==> config.mk <==
export PLATFORM = asap7
export DESIGN_NAME = read_query_arbiter
export DESIGN_NICKNAME = d
export VERILOG_FILES = /design/src/rtl/read_query_arbiter.sv
export SDC_FILE = /design/constraint.sdc
export NUM_CORES = 1
export LEC_CHECK = 0
export BUFFER_PORTS_ARGS = -buffer_cell BUFx4_ASAP7_75t_R
export CORE_ASPECT_RATIO = 1.25
export CORE_MARGIN = 1.2
export CORE_UTILIZATION = 60
export CORNER = WC
export CTS_BUF_LIST = BUFx4_ASAP7_75t_R BUFx8_ASAP7_75t_R BUFx16f_ASAP7_75t_R
export CTS_CLUSTER_DIAMETER = 50
export CTS_CLUSTER_SIZE = 12
export DETAILED_ROUTE_END_ITERATION = 8
export GPL_ROUTABILITY_DRIVEN = 1
export PLACE_DENSITY = 0.95
export SLEW_MARGIN = 20
export SYNTH_ARGS = -nofsm -noshare
export SYNTH_HDL_FRONTEND = slang
export SYNTH_SLANG_ARGS = --single-unit
==> constraint.sdc <==
# times in ps, capacitances in fF
create_clock -name clk -period 1587 [get_ports clk]
set_clock_uncertainty 5 [all_clocks]
set_input_delay 396.75 -clock clk [delete_from_list [all_inputs] [get_ports clk]]
set_output_delay 396.75 -clock clk [all_outputs]
set_load 2 [all_outputs]
==> src/rtl/read_query_arbiter.sv <==
// read_query_arbiter
// Round-robin arbiter sharing the single read-RAM query port between
// NUM_REQ requesters. Each granted query is registered onto the RAM query
// port and followed by a tag pipeline of RAM_LAT+1 stages. When the tag
// reaches the last stage, the RAM byte is valid. The byte is then returned
// to the owning requester together with the echoed status, position and
// read number.
//
// Handshake: a requester holds req_valid and its fields stable. The query
// is accepted on the clock edge that ends a cycle in which req_ready (one-hot)
// was high. There is no back-pressure on the response side. rsp_valid is a
// one-hot strobe that consumers must qualify with !stall, because every
// register, including rsp_valid, holds its value while stall is high.
module read_query_arbiter #(
  parameter int NUM_REQ        = 4,
  parameter int READ_NUM_WIDTH = 6,
  parameter int RAM_LAT        = 3
) (
  input  logic                               clk,
  input  logic                               reset_n,
  input  logic                               stall,
  input  logic                               load_done,
  input  logic [NUM_REQ-1:0]                 req_valid,
  output logic [NUM_REQ-1:0]                 req_ready,
  input  logic [NUM_REQ*6-1:0]               req_status,
  input  logic [NUM_REQ*7-1:0]               req_position,
  input  logic [NUM_REQ*READ_NUM_WIDTH-1:0]  req_read_num,
  output logic [5:0]                         status_query,
  output logic [6:0]                         query_position,
  output logic [READ_NUM_WIDTH-1:0]          query_read_num,
  input  logic [7:0]                         new_read_query,
  output logic [NUM_REQ-1:0]                 rsp_valid,
  output logic [7:0]                         rsp_data,
  output logic [5:0]                         rsp_status,
  output logic [6:0]                         rsp_position,
  output logic [READ_NUM_WIDTH-1:0]          rsp_read_num,
  output logic                               busy
);

  // Status code carried by an empty query slot.
  localparam logic [5:0] BUBBLE = 6'b110000;
  // Pointer width; at least one bit even for the smallest arbiter.
  localparam int PTR_W = (NUM_REQ > 1) ? $clog2(NUM_REQ) : 1;
  // Stage 0 is the issue register, stage RAM_LAT lines up with the RAM byte.
  localparam int NSTG  = RAM_LAT + 1;

  // Index arithmetic modulo NUM_REQ (NUM_REQ need not be a power of two).
  function automatic logic [PTR_W-1:0] wrap_add(input logic [PTR_W-1:0] base,
                                                input int off);
    return PTR_W'((int'(base) + off) % NUM_REQ);
  endfunction

  // ---------------------------------------------------------------------
  // State
  // ---------------------------------------------------------------------
  logic [PTR_W-1:0]          r_ptr;

  logic                      r_tag_valid    [NSTG];
  logic [NUM_REQ-1:0]        r_tag_owner    [NSTG];
  logic [5:0]                r_tag_status   [NSTG];
  logic [6:0]                r_tag_position [NSTG];
  logic [READ_NUM_WIDTH-1:0] r_tag_read_num [NSTG];

  logic [NUM_REQ-1:0]        r_rsp_valid;
  logic [7:0]                r_rsp_data;
  logic [5:0]                r_rsp_status;
  logic [6:0]                r_rsp_position;
  logic [READ_NUM_WIDTH-1:0] r_rsp_read_num;

  // ---------------------------------------------------------------------
  // Combinational arbitration
  // ---------------------------------------------------------------------
  logic                      w_eligible;
  logic                      w_found;
  logic [PTR_W-1:0]          w_winner;
  logic [PTR_W-1:0]          w_next_ptr;
  logic [NUM_REQ-1:0]        w_grant;
  logic [5:0]                w_sel_status;
  logic [6:0]                w_sel_position;
  logic [READ_NUM_WIDTH-1:0] w_sel_read_num;
  logic                      w_busy;

  // Grants are possible only out of reset, with the RAM loaded and
  // the pipeline moving.
  assign w_eligible = reset_n & load_done & ~stall;

  // Search for the first valid requester, starting at the pointer and wrapping.
  always_comb begin
    w_found  = 1'b0;
    w_winner = '0;
    for (int k = 0; k < NUM_REQ; k++) begin
      if (!w_found && w_eligible && req_valid[wrap_add(r_ptr, k)]) begin
        w_found  = 1'b1;
        w_winner = wrap_add(r_ptr, k);
      end
    end
  end

  // Turn the winner index into a one-hot grant, or zero when no requester wins.
  always_comb begin
    w_grant = '0;
    if (w_found) w_grant[w_winner] = 1'b1;
  end

  assign w_next_ptr = wrap_add(w_winner, 1);

  // Select the winner's query fields using the one-hot grant.
  always_comb begin
    w_sel_status   = '0;
    w_sel_position = '0;
    w_sel_read_num = '0;
    for (int i = 0; i < NUM_REQ; i++) begin
      if (w_grant[i]) begin
        w_sel_status   = req_status[6*i +: 6];
        w_sel_position = req_position[7*i +: 7];
        w_sel_read_num = req_read_num[READ_NUM_WIDTH*i +: READ_NUM_WIDTH];
      end
    end
  end

  // busy is high while any tag stage holds a live query.
  always_comb begin
    w_busy = 1'b0;
    for (int s = 0; s < NSTG; s++) begin
      w_busy = w_busy | r_tag_valid[s];
    end
  end

  // ---------------------------------------------------------------------
  // Sequential logic
  // ---------------------------------------------------------------------

  // Issue stage and pointer: register the winner, or a bubble when there is no grant.
  always_ff @(posedge clk) begin
    if (!reset_n) begin
      r_ptr             <= '0;
      r_tag_valid[0]    <= 1'b0;
      r_tag_owner[0]    <= '0;
      r_tag_status[0]   <= BUBBLE;
      r_tag_position[0] <= '0;
      r_tag_read_num[0] <= '0;
    end else if (!stall) begin
      if (w_found) begin
        r_ptr             <= w_next_ptr;
        r_tag_valid[0]    <= 1'b1;
        r_tag_owner[0]    <= w_grant;
        r_tag_status[0]   <= w_sel_status;
        r_tag_position[0] <= w_sel_position;
        r_tag_read_num[0] <= w_sel_read_num;
      end else begin
        r_tag_valid[0]    <= 1'b0;
        r_tag_owner[0]    <= '0;
        r_tag_status[0]   <= BUBBLE;
        r_tag_position[0] <= '0;
        r_tag_read_num[0] <= '0;
      end
    end
  end

  // Tag stages 1..RAM_LAT: shift in step with the RAM extraction pipeline.
  always_ff @(posedge clk) begin
    if (!reset_n) begin
      for (int s = 1; s < NSTG; s++) begin
        r_tag_valid[s]    <= 1'b0;
        r_tag_owner[s]    <= '0;
        r_tag_status[s]   <= BUBBLE;
        r_tag_position[s] <= '0;
        r_tag_read_num[s] <= '0;
      end
    end else if (!stall) begin
      for (int s = 1; s < NSTG; s++) begin
        r_tag_valid[s]    <= r_tag_valid[s-1];
        r_tag_owner[s]    <= r_tag_owner[s-1];
        r_tag_status[s]   <= r_tag_status[s-1];
        r_tag_position[s] <= r_tag_position[s-1];
        r_tag_read_num[s] <= r_tag_read_num[s-1];
      end
    end
  end

  // Response register: capture the RAM byte for the tag that leaves the last stage.
  always_ff @(posedge clk) begin
    if (!reset_n) begin
      r_rsp_valid    <= '0;
      r_rsp_data     <= '0;
      r_rsp_status   <= BUBBLE;
      r_rsp_position <= '0;
      r_rsp_read_num <= '0;
    end else if (!stall) begin
      if (r_tag_valid[RAM_LAT]) begin
        r_rsp_valid    <= r_tag_owner[RAM_LAT];
        r_rsp_data     <= new_read_query;
        r_rsp_status   <= r_tag_status[RAM_LAT];
        r_rsp_position <= r_tag_position[RAM_LAT];
        r_rsp_read_num <= r_tag_read_num[RAM_LAT];
      end else begin
        r_rsp_valid    <= '0;
      end
    end
  end

  // ---------------------------------------------------------------------
  // Outputs
  // ---------------------------------------------------------------------
  assign req_ready      = w_grant;
  assign status_query   = r_tag_status[0];
  assign query_position = r_tag_position[0];
  assign query_read_num = r_tag_read_num[0];
  assign rsp_valid      = r_rsp_valid;
  assign rsp_data       = r_rsp_data;
  assign rsp_status     = r_rsp_status;
  assign rsp_position   = r_rsp_position;
  assign rsp_read_num   = r_rsp_read_num;
  assign busy           = w_busy;

endmodule

Word level (Yosys, flattened, before mapping). Memory sizes are Yosys's and may differ from the RTL's. A register that Yosys moved wholly into a read port is not among the register bits. Index checks and enable logic that the tools add are counted.

Bits of input ports: 92. Output and inout bits: 55. Memory bits (writable): 96. Logic and storage cells: 134. Memories kept: 5. Bits in registers: 14.

Bitwise gates (word level): 31. Magnitude comparators: 6. Muxes and demuxes: 69. Reduce and logical (&&, ||, !) cells: 16. $add $sub $neg: 4.

Memory list: r_tag_position (words 4, bits a word 7, read ports 4, clocked after Yosys merged registers in 1, write ports 4, line 61) `logic [6:0] r_tag_position [NSTG];`; r_tag_read_num (words 4, bits a word 6, read ports 4, clocked after Yosys merged registers in 1, write ports 4, line 62) `logic [READ_NUM_WIDTH-1:0] r_tag_read_num [NSTG];`; r_tag_status (words 4, bits a word 6, read ports 4, clocked after Yosys merged registers in 1, write ports 4, line 60) `logic [5:0] r_tag_status [NSTG];`; r_tag_owner (words 4, bits a word 4, read ports 4, clocked after Yosys merged registers in 0, write ports 4, line 59) `logic [NUM_REQ-1:0] r_tag_owner [NSTG];`; r_tag_valid (words 4, bits a word 1, read ports 4, clocked after Yosys merged registers in 0, write ports 4, line 58) `logic r_tag_valid [NSTG];`.

Operator list (number): $mux 6 (18); $mux 7 (9); $mux 4 (7); $or 1x1->1 (28); $mux 1 (26); $lt 2x3->1 const B (5); $bmux 1 s2 (4); $logic_and 1x1->1 (8); $mux 2 (4); $logic_not 1->1 (6); $add 2x1->2 const B (2); $add 2x2->2 const B (2); $reduce_and 2->1 (2); $and 1x1->1 (2); $demux 1 s2 (1); $ge 2x1->1 const B (1); $not 1->1 (1).

Depth between registers and ports, before layout. Gate-level depths: netlist (run 1).

Depth in word-level cells: 27. Mapped depth: 10. Mapped depth without buffers: 8.

Least setup slack after synthesis (run 1). Ideal clock, no wire load.

Path type: input to output. Start: input port req_valid[0]. End: output port req_ready[0]. Data required time: 1185.2 ps. Stages: 8. Slack: 424.8 ps. Path buffers: 1. Data arrival time: 760.5 ps. Path through: OR2x2 OA211x2 AO21x1 OR5x1 AO21x1 AND2x2 AND2x4 BUFx3.

Longest elaborated chain between the ends: 21. Elaborated cells on any way between the ends: 32. Classes of those cells: order compare: 2; mux: 19; reduce/logical: 11.

Ends and longest elaborated chain: from (decl) (line 23) `input logic [NUM_REQ-1:0] req_valid,`; $bmux 1 s2 (line 92) `if (!w_found && w_eligible && req_valid[wrap_add(r_ptr, k)]) begin`; $mux 1 (implied by the code) (line 92); $logic_and 1x1->1 (line 92); $mux 1 (line 92); $logic_not 1->1 (line 92); $logic_and 1x1->1 (2 in series) (line 92); $mux 1 (line 92); $logic_not 1->1 (line 92); [... 3 more ...]; $logic_not 1->1 (line 92); $logic_and 1x1->1 (2 in series) (line 92); $mux 2 (line 92); $lt 2x3->1 (implied by the code) or $ge 2x1->1 (tied branches) (line 102) `if (w_found) w_grant[w_winner] = 1'b1;`; $logic_and 1x1->1 (implied by the code) (line 102); $mux 1 (implied by the code) (line 102); $demux 1 s2 (line 102); $mux 4 (*) (line 102); to (decl) (line 24) `output logic [NUM_REQ-1:0] req_ready,`.

Every way passes the cells marked *; elsewhere a longest branch is shown, timed or not. The select of a mux whose other input is x is not followed.

Final worst setup path (run 1).
Start: input port reset_n. End: output port req_ready[1].

Longest elaborated chain between the ends: 21. Elaborated cells on any way between the ends: 26. Classes of those cells: order compare: 2; mux: 11; bitwise: 2; reduce/logical: 11.

Ends and longest elaborated chain: from (decl) (line 20) `input logic reset_n,`; $and 1x1->1 (*) (2 in series) (line 85) `assign w_eligible = reset_n & load_done & ~stall;`; $logic_and 1x1->1 (line 92); $mux 1 (line 92); $logic_not 1->1 (line 92); $logic_and 1x1->1 (2 in series) (line 92); $mux 1 (line 92); $logic_not 1->1 (line 92); $logic_and 1x1->1 (2 in series) (line 92); $mux 1 (line 92); $logic_not 1->1 (line 92); $logic_and 1x1->1 (2 in series) (line 92); $mux 2 (line 92); $lt 2x3->1 (implied by the code) or $ge 2x1->1 (tied branches) (line 102); $logic_and 1x1->1 (implied by the code) (line 102); $mux 1 (implied by the code) (line 102); $demux 1 s2 (line 102); $mux 4 (*) (line 102).

Every way passes the cells marked *; elsewhere a longest branch is shown, timed or not.

==> results.md, run 1 <==
- Result of the run: complete, no violations
- Final number of max-transition violations: 0
- Maximum number of pins on one net before global-route repair: roughly 100
- Unrepaired setup endpoints after global routing: no
- Biggest area consumer among synthesized cells: DFFHQNx1_ASAP7_75t_R
- Reg2reg end: r_tag_status[0][5]
- Pre-antenna DRT Iters: 6
- Count of clock tree sinks: 129
- Post-CTS Setup Repair Bufs: 0
- Area post-placement: 94.3 sq um
- Post-Route Hold Slack: between 80 and 90 ps
- Mean routed wirelength per cell: 1.89 um
- Endpoint arrival time on the critical path: roughly 960 ps
- Kind of path behind the tightest hold check: flip-flop to flip-flop
- Kind of critical path: input pin to output pin
- Non-Filler Cell Area, Final: 102 sq um
- Maximum net fanout on the critical path: 64
- Reg2Reg Setup Slack: 862 ps
- Total Negative Setup Slacks: 0 ps
- Post-synth top flop: DFFHQNx1_ASAP7_75t_R
- IO Pins: 147
- Remaining DRCs: 0
- Critical R2R Launch: r_ptr[0]
- Width of the die: 13.1 um
- Number of levels in the clock H-tree: 4
- Total wire length after detailed routing: about 1.6 mm
- Mapped Avg Cell Area: 0.127 sq um
- Clock root buffer master: BUFx4_ASAP7_75t_R
- Yosys warnings: 1
- Count of buffers inserted at the top-level ports: 146
- Area enclosed by the die boundary: 207 sq um
- Endpoint, Worst Hold: r_tag_status[2][4]
- Overall power after layout: 218 uW
- Global-route track usage on M4: 0.0396
- Placeable core area: 141 sq um
- Final critical delay including setup and external delays: 1361 ps
- Total leakage power: 1.36 uW
- Cell count of the worst hold path: 2
- Post-CTS clock slew at the launch and capture registers of the worst setup and hold paths: about 21 ps
- Hold-fix buffers, CTS: 0
- Total congestion overflow after global routing: 0
- Fmax: 0.735 GHz
- Cell types with the highest counts after synthesis: BUFx2_ASAP7_75t_R (132), DFFHQNx1_ASAP7_75t_R (129), NAND2x1_ASAP7_75t_R (100)
- Clock insertion delay at the later pin of the skew report: 157 ps
- Area grow syn2layout: 18.0%
- ANT cells: 0
- Count of distinct cell types in the synthesized netlist: 28
- Cell area after synthesis: 86.3 sq um
- Total GRT Usage: 0.0912
- GR Util M3: 0.185
- Initial Util: 0.613
- Proportion of layout cells with a drive suffix above 1: 0.450
- Synth Register Bits: 129
- Worst slew margin relative to its limit: 0.0174
- Vias in the first global route: 5,471
- Mean number of vias per cell: 6.99
- Top-count cell post-synth: BUFx2_ASAP7_75t_R
- Top area cells in the synthesized netlist: DFFHQNx1_ASAP7_75t_R (44%), OA211x2_ASAP7_75t_R (13%), BUFx2_ASAP7_75t_R (11%)
- Die Y: 15.8 um
- Endpoints failing hold: 0
- Buffers from clock root to sink, at most: 2
- Worst endpoint required time: 1185 ps
- M2 Resource Use GR: 0.188
- Wire length of the first global-routing pass: 2.55 mm
- Transition time of the tightest slew-check pin: 314 ps
- Cell row count: 49
- Starting DRT DRC Count: around 200
- Vias after detailed routing: 5,746
- Worst reg2reg path depth: 8
- Power per Cell Area: 2140 mW/mm^2
- Number of buffers created by CTS: 17
- Share of synthesized area occupied by flip-flops and latches: 0.436
- Total Nets Final: roughly 800
- Placer Congestion: between 0.5 and 0.6
- Antenna-violating nets left: 0
- Most Crowded Layer GR: M2
- Post_cts resized: 0
- Area share of the largest cell type after synthesis: 0.436
- Share of flip-flops with an asynchronous set or reset after synthesis: 0
- Hold wc startpoint: r_tag_status[1][4]
- Peak supply drop: 1.74 mV
- Synth Instances: 677
- Number of violations of the max-capacitance limit: 0
- Ratio of final minimum period to clock period: 0.857
- Number of endpoints failing setup at the final stage: 0
- Kind of start point of the critical path: input pin
- Post-synthesis net count: 769
- Clock tree from TritonCTS: done
- Kind of capture point of the worst setup path: output pin
- HPWL after detailed placement: 1.15 mm
-- report_power, final --
group          switching [uW]  leakage [uW]  total (uW)  internal [uW]
Clock                    35.0         0.146         104           68.5
Sequential               2.66         0.357        85.6           82.6
Combinational            12.1         0.859        28.7           15.7
-- critical path, stage by stage --
cell,delay (ps)
BUFx4_ASAP7_75t_R,82
INVx1_ASAP7_75t_R,85
OR3x1_ASAP7_75t_R,77
OR4x1_ASAP7_75t_R,70
AOI22x1_ASAP7_75t_R,37
AND3x1_ASAP7_75t_R,123
BUFx4_ASAP7_75t_R,84
-- worst max path at each step --
| stage | cells past startpoint | from | to |
|---|---|---|---|
| final | 7 | reset_n | req_ready[1] |
| after global routing | 7 | reset_n | req_ready[1] |
| after detailed placement | 7 | reset_n | req_ready[1] |
| after CTS | 7 | reset_n | req_ready[1] |
| after global placement | 7 | reset_n | req_ready[1] |
| after floorplan | 8 | req_valid[0] | req_ready[0] |
-- area by class of cell --
type                    instances  area [sq um]
clock buffers                  20          6.05
clock inverters                11          1.09
repair buffers                152          15.7
inverters                      87          3.85
fillers                       616          38.9
multi-input cells             325          34.7
flip-flops and latches        129          37.6
well taps                      98          2.86
-- placed cells by master (no fill, tap or decap), types with 3 or more instances in the layout --
cell type             synthesis  layout
AO221x1_ASAP7_75t_R          19      19
BUFx4_ASAP7_75t_R             0     147
AO21x1_ASAP7_75t_R           22      22
NAND2x1_ASAP7_75t_R         100     100
AND3x1_ASAP7_75t_R            5       5
OA211x2_ASAP7_75t_R          95      95
DFFHQNx1_ASAP7_75t_R        129     129
AND4x1_ASAP7_75t_R            3       3
BUFx16f_ASAP7_75t_R           0      18
OR3x1_ASAP7_75t_R            15      15
NOR2x1_ASAP7_75t_R            8       8
OR2x2_ASAP7_75t_R             3       3
INVx1_ASAP7_75t_R            86      85
OA21x2_ASAP7_75t_R           11      11
BUFx2_ASAP7_75t_R           132       3
AOI21x1_ASAP7_75t_R           4       4
AND2x2_ASAP7_75t_R           12      12
AO222x2_ASAP7_75t_R          17      17
INVx3_ASAP7_75t_R             0       8
-- per-stage QoR --
step,setup slack [ps],util,std cells
floorplan,425,-,677
global placement,243,0.670,789
detailed placement,227,0.670,789
CTS,224,0.721,820
global route,202,0.724,822
finish,226,0.724,822
-- flip-flops by register name, indices dropped and copies added, names as in the netlist --
signal / cells
rsp_data: 8
r_tag_position: 28
rsp_status: 6
r_tag_valid: 4
rsp_position: 7
r_ptr: 2
rsp_valid: 4
r_tag_read_num: 24
r_tag_owner: 16
r_tag_status: 24
rsp_read_num: 6
-- logic make-up after synthesis --
family / Yosys count / synth area share
flops: 129 / 0.436
buf+inv: 223 / 0.162
simple gates: 151 / 0.156
compound gates: 174 / 0.246
-- routing by layer --
metal / vias up / wire length, um
M1: 2286 / -
M2: 2984 / 556
M3: 404 / 757
M4: 72 / 171
M5: 0 / 65
M6: 0 / 0
M7: - / 0
(Power assumes the default switching activity.)
==> inputs of run 2 (changes only) <==
--- a/config.mk
+++ b/config.mk
@@ -5,10 +5,11 @@
 export SDC_FILE = /design/constraint.sdc
 export NUM_CORES = 1
 export LEC_CHECK = 0
+export ABC_AREA = 1
 export BUFFER_PORTS_ARGS = -buffer_cell BUFx4_ASAP7_75t_R
 export CORE_ASPECT_RATIO = 1.25
 export CORE_MARGIN = 1.2
-export CORE_UTILIZATION = 60
+export CORE_UTILIZATION = 59
 export CORNER = WC
 export CTS_BUF_LIST = BUFx4_ASAP7_75t_R BUFx8_ASAP7_75t_R BUFx16f_ASAP7_75t_R
 export CTS_CLUSTER_DIAMETER = 50
==> run 2 against run 1 <==
Register-to-register slack worse by 73 ps. Synthesized cell count decreased by 7.7%. Critical endpoint is now req_ready[0]. Worst setup slack improved by 12 ps. Via count up 3.0%.
==> results.md, run 2 <==
- Design internal power: between 200 and 250 uW
- Synth Instances: around 630
- Mapped Avg Cell Area: 0.135 sq um
- Remaining DRCs: 0
- Clock root buffer master: BUFx4_ASAP7_75t_R
- Net switching power of the design: between 80 and 90 uW
- Fmax: 0.742 GHz
- Result of the run: complete, no violations
- Total Nets Final: 825
- Endpoints failing hold: 0
- Peak supply drop: 1.36 mV
- Area enclosed by the die boundary: 207 sq um
- Buffers from clock root to sink, at most: 2
- Placer Congestion: roughly 0.54
- Cell types with the highest counts after synthesis: INVx1_ASAP7_75t_R (139), DFFHQNx1_ASAP7_75t_R (129), AO22x1_ASAP7_75t_R (66)
- Die Y: 15.8 um
- Worst slew margin relative to its limit: 0.234
- Endpoint arrival time on the critical path: 947 ps
- Total leakage power: 1.35 uW
- Total GRT Usage: 0.108
- Share of flip-flops with an asynchronous set or reset after synthesis: 0
- Clock insertion delay at the later pin of the skew report: 156 ps
- Post-synthesis net count: 717
- Kind of capture point of the worst setup path: output pin
- HPWL after detailed placement: ~1.3 mm
- Kind of start point of the critical path: input pin
- Cell area after synthesis: around 84 sq um
- Number of endpoints failing setup at the final stage: 0
- Synth Register Bits: 129
- Total wire length after detailed routing: roughly 1.8 mm
- Share of total power in combinational logic: 0.258
- Count of distinct cell types in the synthesized netlist: 29
- Area grow syn2layout: 25.3%
- IO Pins: between 100 and 150
- Most common cell after layout, fill and taps aside: BUFx4_ASAP7_75t_R
- Proportion of layout cells with a drive suffix above 1: 0.306
- Post_cts resized: 0
- Power per Cell Area: approximately 2800 mW/mm^2
- Kind of path behind the tightest hold check: flip-flop to flip-flop
- Top-count cell post-synth: INVx1_ASAP7_75t_R
- Antenna-violating nets left: 0
- Routed length on M4: 178 um
- Post-Route Hold Slack: 72.5 ps
- Final critical delay including setup and external delays: 1348 ps
- Largest register FFs: 28
- Placeable core area: 138 sq um
- Post-synth top flop: DFFHQNx1_ASAP7_75t_R
- Switching part of the total: 0.295
- Count of clock tree sinks: 129
- M3 wirelength from detailed routing: 971 um
- Post-CTS Setup Repair Bufs: 0
- Top area cells in the synthesized netlist: DFFHQNx1_ASAP7_75t_R (45%), AO22x1_ASAP7_75t_R (10%), INVx1_ASAP7_75t_R (7.2%)
- Sequential power share: 0.344
- Biggest area consumer among synthesized cells: DFFHQNx1_ASAP7_75t_R
- Largest registers in the final layout: r_tag_position x28, r_tag_read_num x24, r_tag_status x24
- Wire length of the first global-routing pass: 2.86 mm
- Pre-antenna DRT Iters: 4
- Most used cells in the layout excluding fill and tap cells: BUFx4_ASAP7_75t_R (147), INVx1_ASAP7_75t_R (139), DFFHQNx1_ASAP7_75t_R (129)
- Maximum number of pins on one net before global-route repair: 58
- Total congestion overflow after global routing: 0
- Largest reg by FF count: r_tag_position
- Initial Util: 0.613
- Mean number of vias per cell: 7.03
- Fillers: approximately 560
- Share of synthesized area occupied by flip-flops and latches: 0.445
- Vias in the first global route: 5,768
- Transition time of the tightest slew-check pin: 245 ps
- Non-Filler Cell Area, Final: between 100 and 150 sq um
- Number of levels in the clock H-tree: 4
- Cell row count: 48
- Final number of max-transition violations: 0
- ANT cells: 0
- Mean routed wirelength per cell: 2.18 um
- Number of buffers created by CTS: 17
- Kind of critical path: input pin to output pin
- Unrepaired setup endpoints after global routing: no
- Share of total power in the clock network: 0.399
- Area post-placement: between 90 and 100 sq um
- Width of the die: roughly 13 um
- Count of buffers inserted at the top-level ports: ~150
- Ratio of final minimum period to clock period: 0.850
- Hold-fix buffers, CTS: 0
- Area share of the largest cell type after synthesis: 0.445
- Vias after detailed routing: about 5,900
- Maximum net fanout on the critical path: 18
- Starting DRT DRC Count: roughly 190
- Post-CTS clock slew at the launch and capture registers of the worst setup and hold paths: 21 ps
- Clock tree from TritonCTS: done
- Worst endpoint required time: 1185 ps
- Number of violations of the max-capacitance limit: 0
- Total Negative Setup Slacks: 0 ps
- Yosys warnings: 1
- Total routed wire length on the M2 layer: 575 um
run 2: cell count changes after synthesis, moves of 13 or more:
cell,previous run,this run
AO22x1_ASAP7_75t_R,0,66
INVx1_ASAP7_75t_R,86,139
NAND3x1_ASAP7_75t_R,1,21
AO221x1_ASAP7_75t_R,19,0
AOI22x1_ASAP7_75t_R,2,40
OA211x2_ASAP7_75t_R,95,25
AO21x1_ASAP7_75t_R,22,7
NAND2x1_ASAP7_75t_R,100,41
BUFx2_ASAP7_75t_R,132,57
OAI21x1_ASAP7_75t_R,1,14
AO222x2_ASAP7_75t_R,17,0
run 2: final timing paths:
path | from | cells after the start | to | slack (ps)
max | stall | 11 | req_ready[0] | 239
min | r_tag_status[1][5] | 1 | r_tag_status[2][5] | 73
min reg2reg | r_tag_status[1][5] | 1 | r_tag_status[2][5] | 73
max reg2reg | r_ptr[0] | 12 | r_tag_position[0][2] | 789
run 2: cell type report:
class                           instances  area (sq um)  area share
Sequential cell                       129          37.6       0.355
Multi-Input combinational cell        286          35.2       0.333
Timing Repair Buffer                  154          15.7       0.148
Clock buffer                           23          7.01      0.0662
Inverter                              145          6.46      0.0610
Tap cell                               96          2.80      0.0264
Clock inverter                          9          1.08      0.0102
run 2: layer usage:
metal	up-vias	part of all wire	track usage
M7	-	0	0
M6	0	0	0
M5	0	0.059	0.0485
M4	99	0.097	0.0362
M3	417	0.53	0.231
M2	3154	0.31	0.211
M1	2251	-	-
run 2: worst max-delay path, stage by stage:
cell	delay (ps)
BUFx4_ASAP7_75t_R	51
INVx1_ASAP7_75t_R	35
NAND3x2_ASAP7_75t_R	30
INVx1_ASAP7_75t_R	44
OAI21x1_ASAP7_75t_R	34
NOR2x2_ASAP7_75t_R	32
NOR3x1_ASAP7_75t_R	40
NAND2x1_ASAP7_75t_R	57
OAI21x1_ASAP7_75t_R	54
NOR2x2_ASAP7_75t_R	83
BUFx4_ASAP7_75t_R	77
run 2: cells by family (layout without fill, tap and decap cells):
kind of cell	after synthesis	count (layout)	share of synthesized area
buffers and inverters	210	331	0.138
AOI/OAI and AO/OA	172	172	0.261
DFF	129	129	0.445
and+or+nand+nor	112	112	0.152
xor gates and xnor gates	2	2	0.00397
run 2: power groups by stage:
stage | Sequential, uW | Clock [uW] | Combinational (uW)
6_report | 101 | 117 | 75.3
5_1_grt | 101 | 119 | 78.6
4_1_cts | 100 | 117 | 75.1
3_3_place_gp | 102 | 0 | 72.0
3_5_place_dp | 103 | 0 | 73.8
2_1_floorplan | 101 | 0 | 56.0
run 2: per-stage QoR:
stage	util	power (uW)	std cells	setup slack [ps]
2_1_floorplan	-	157	625	391
3_3_place_gp	0.707	174	808	268
3_5_place_dp	0.707	177	808	251
4_1_cts	0.765	292	840	245
5_1_grt	0.768	299	842	215
6_report	0.768	292	842	239
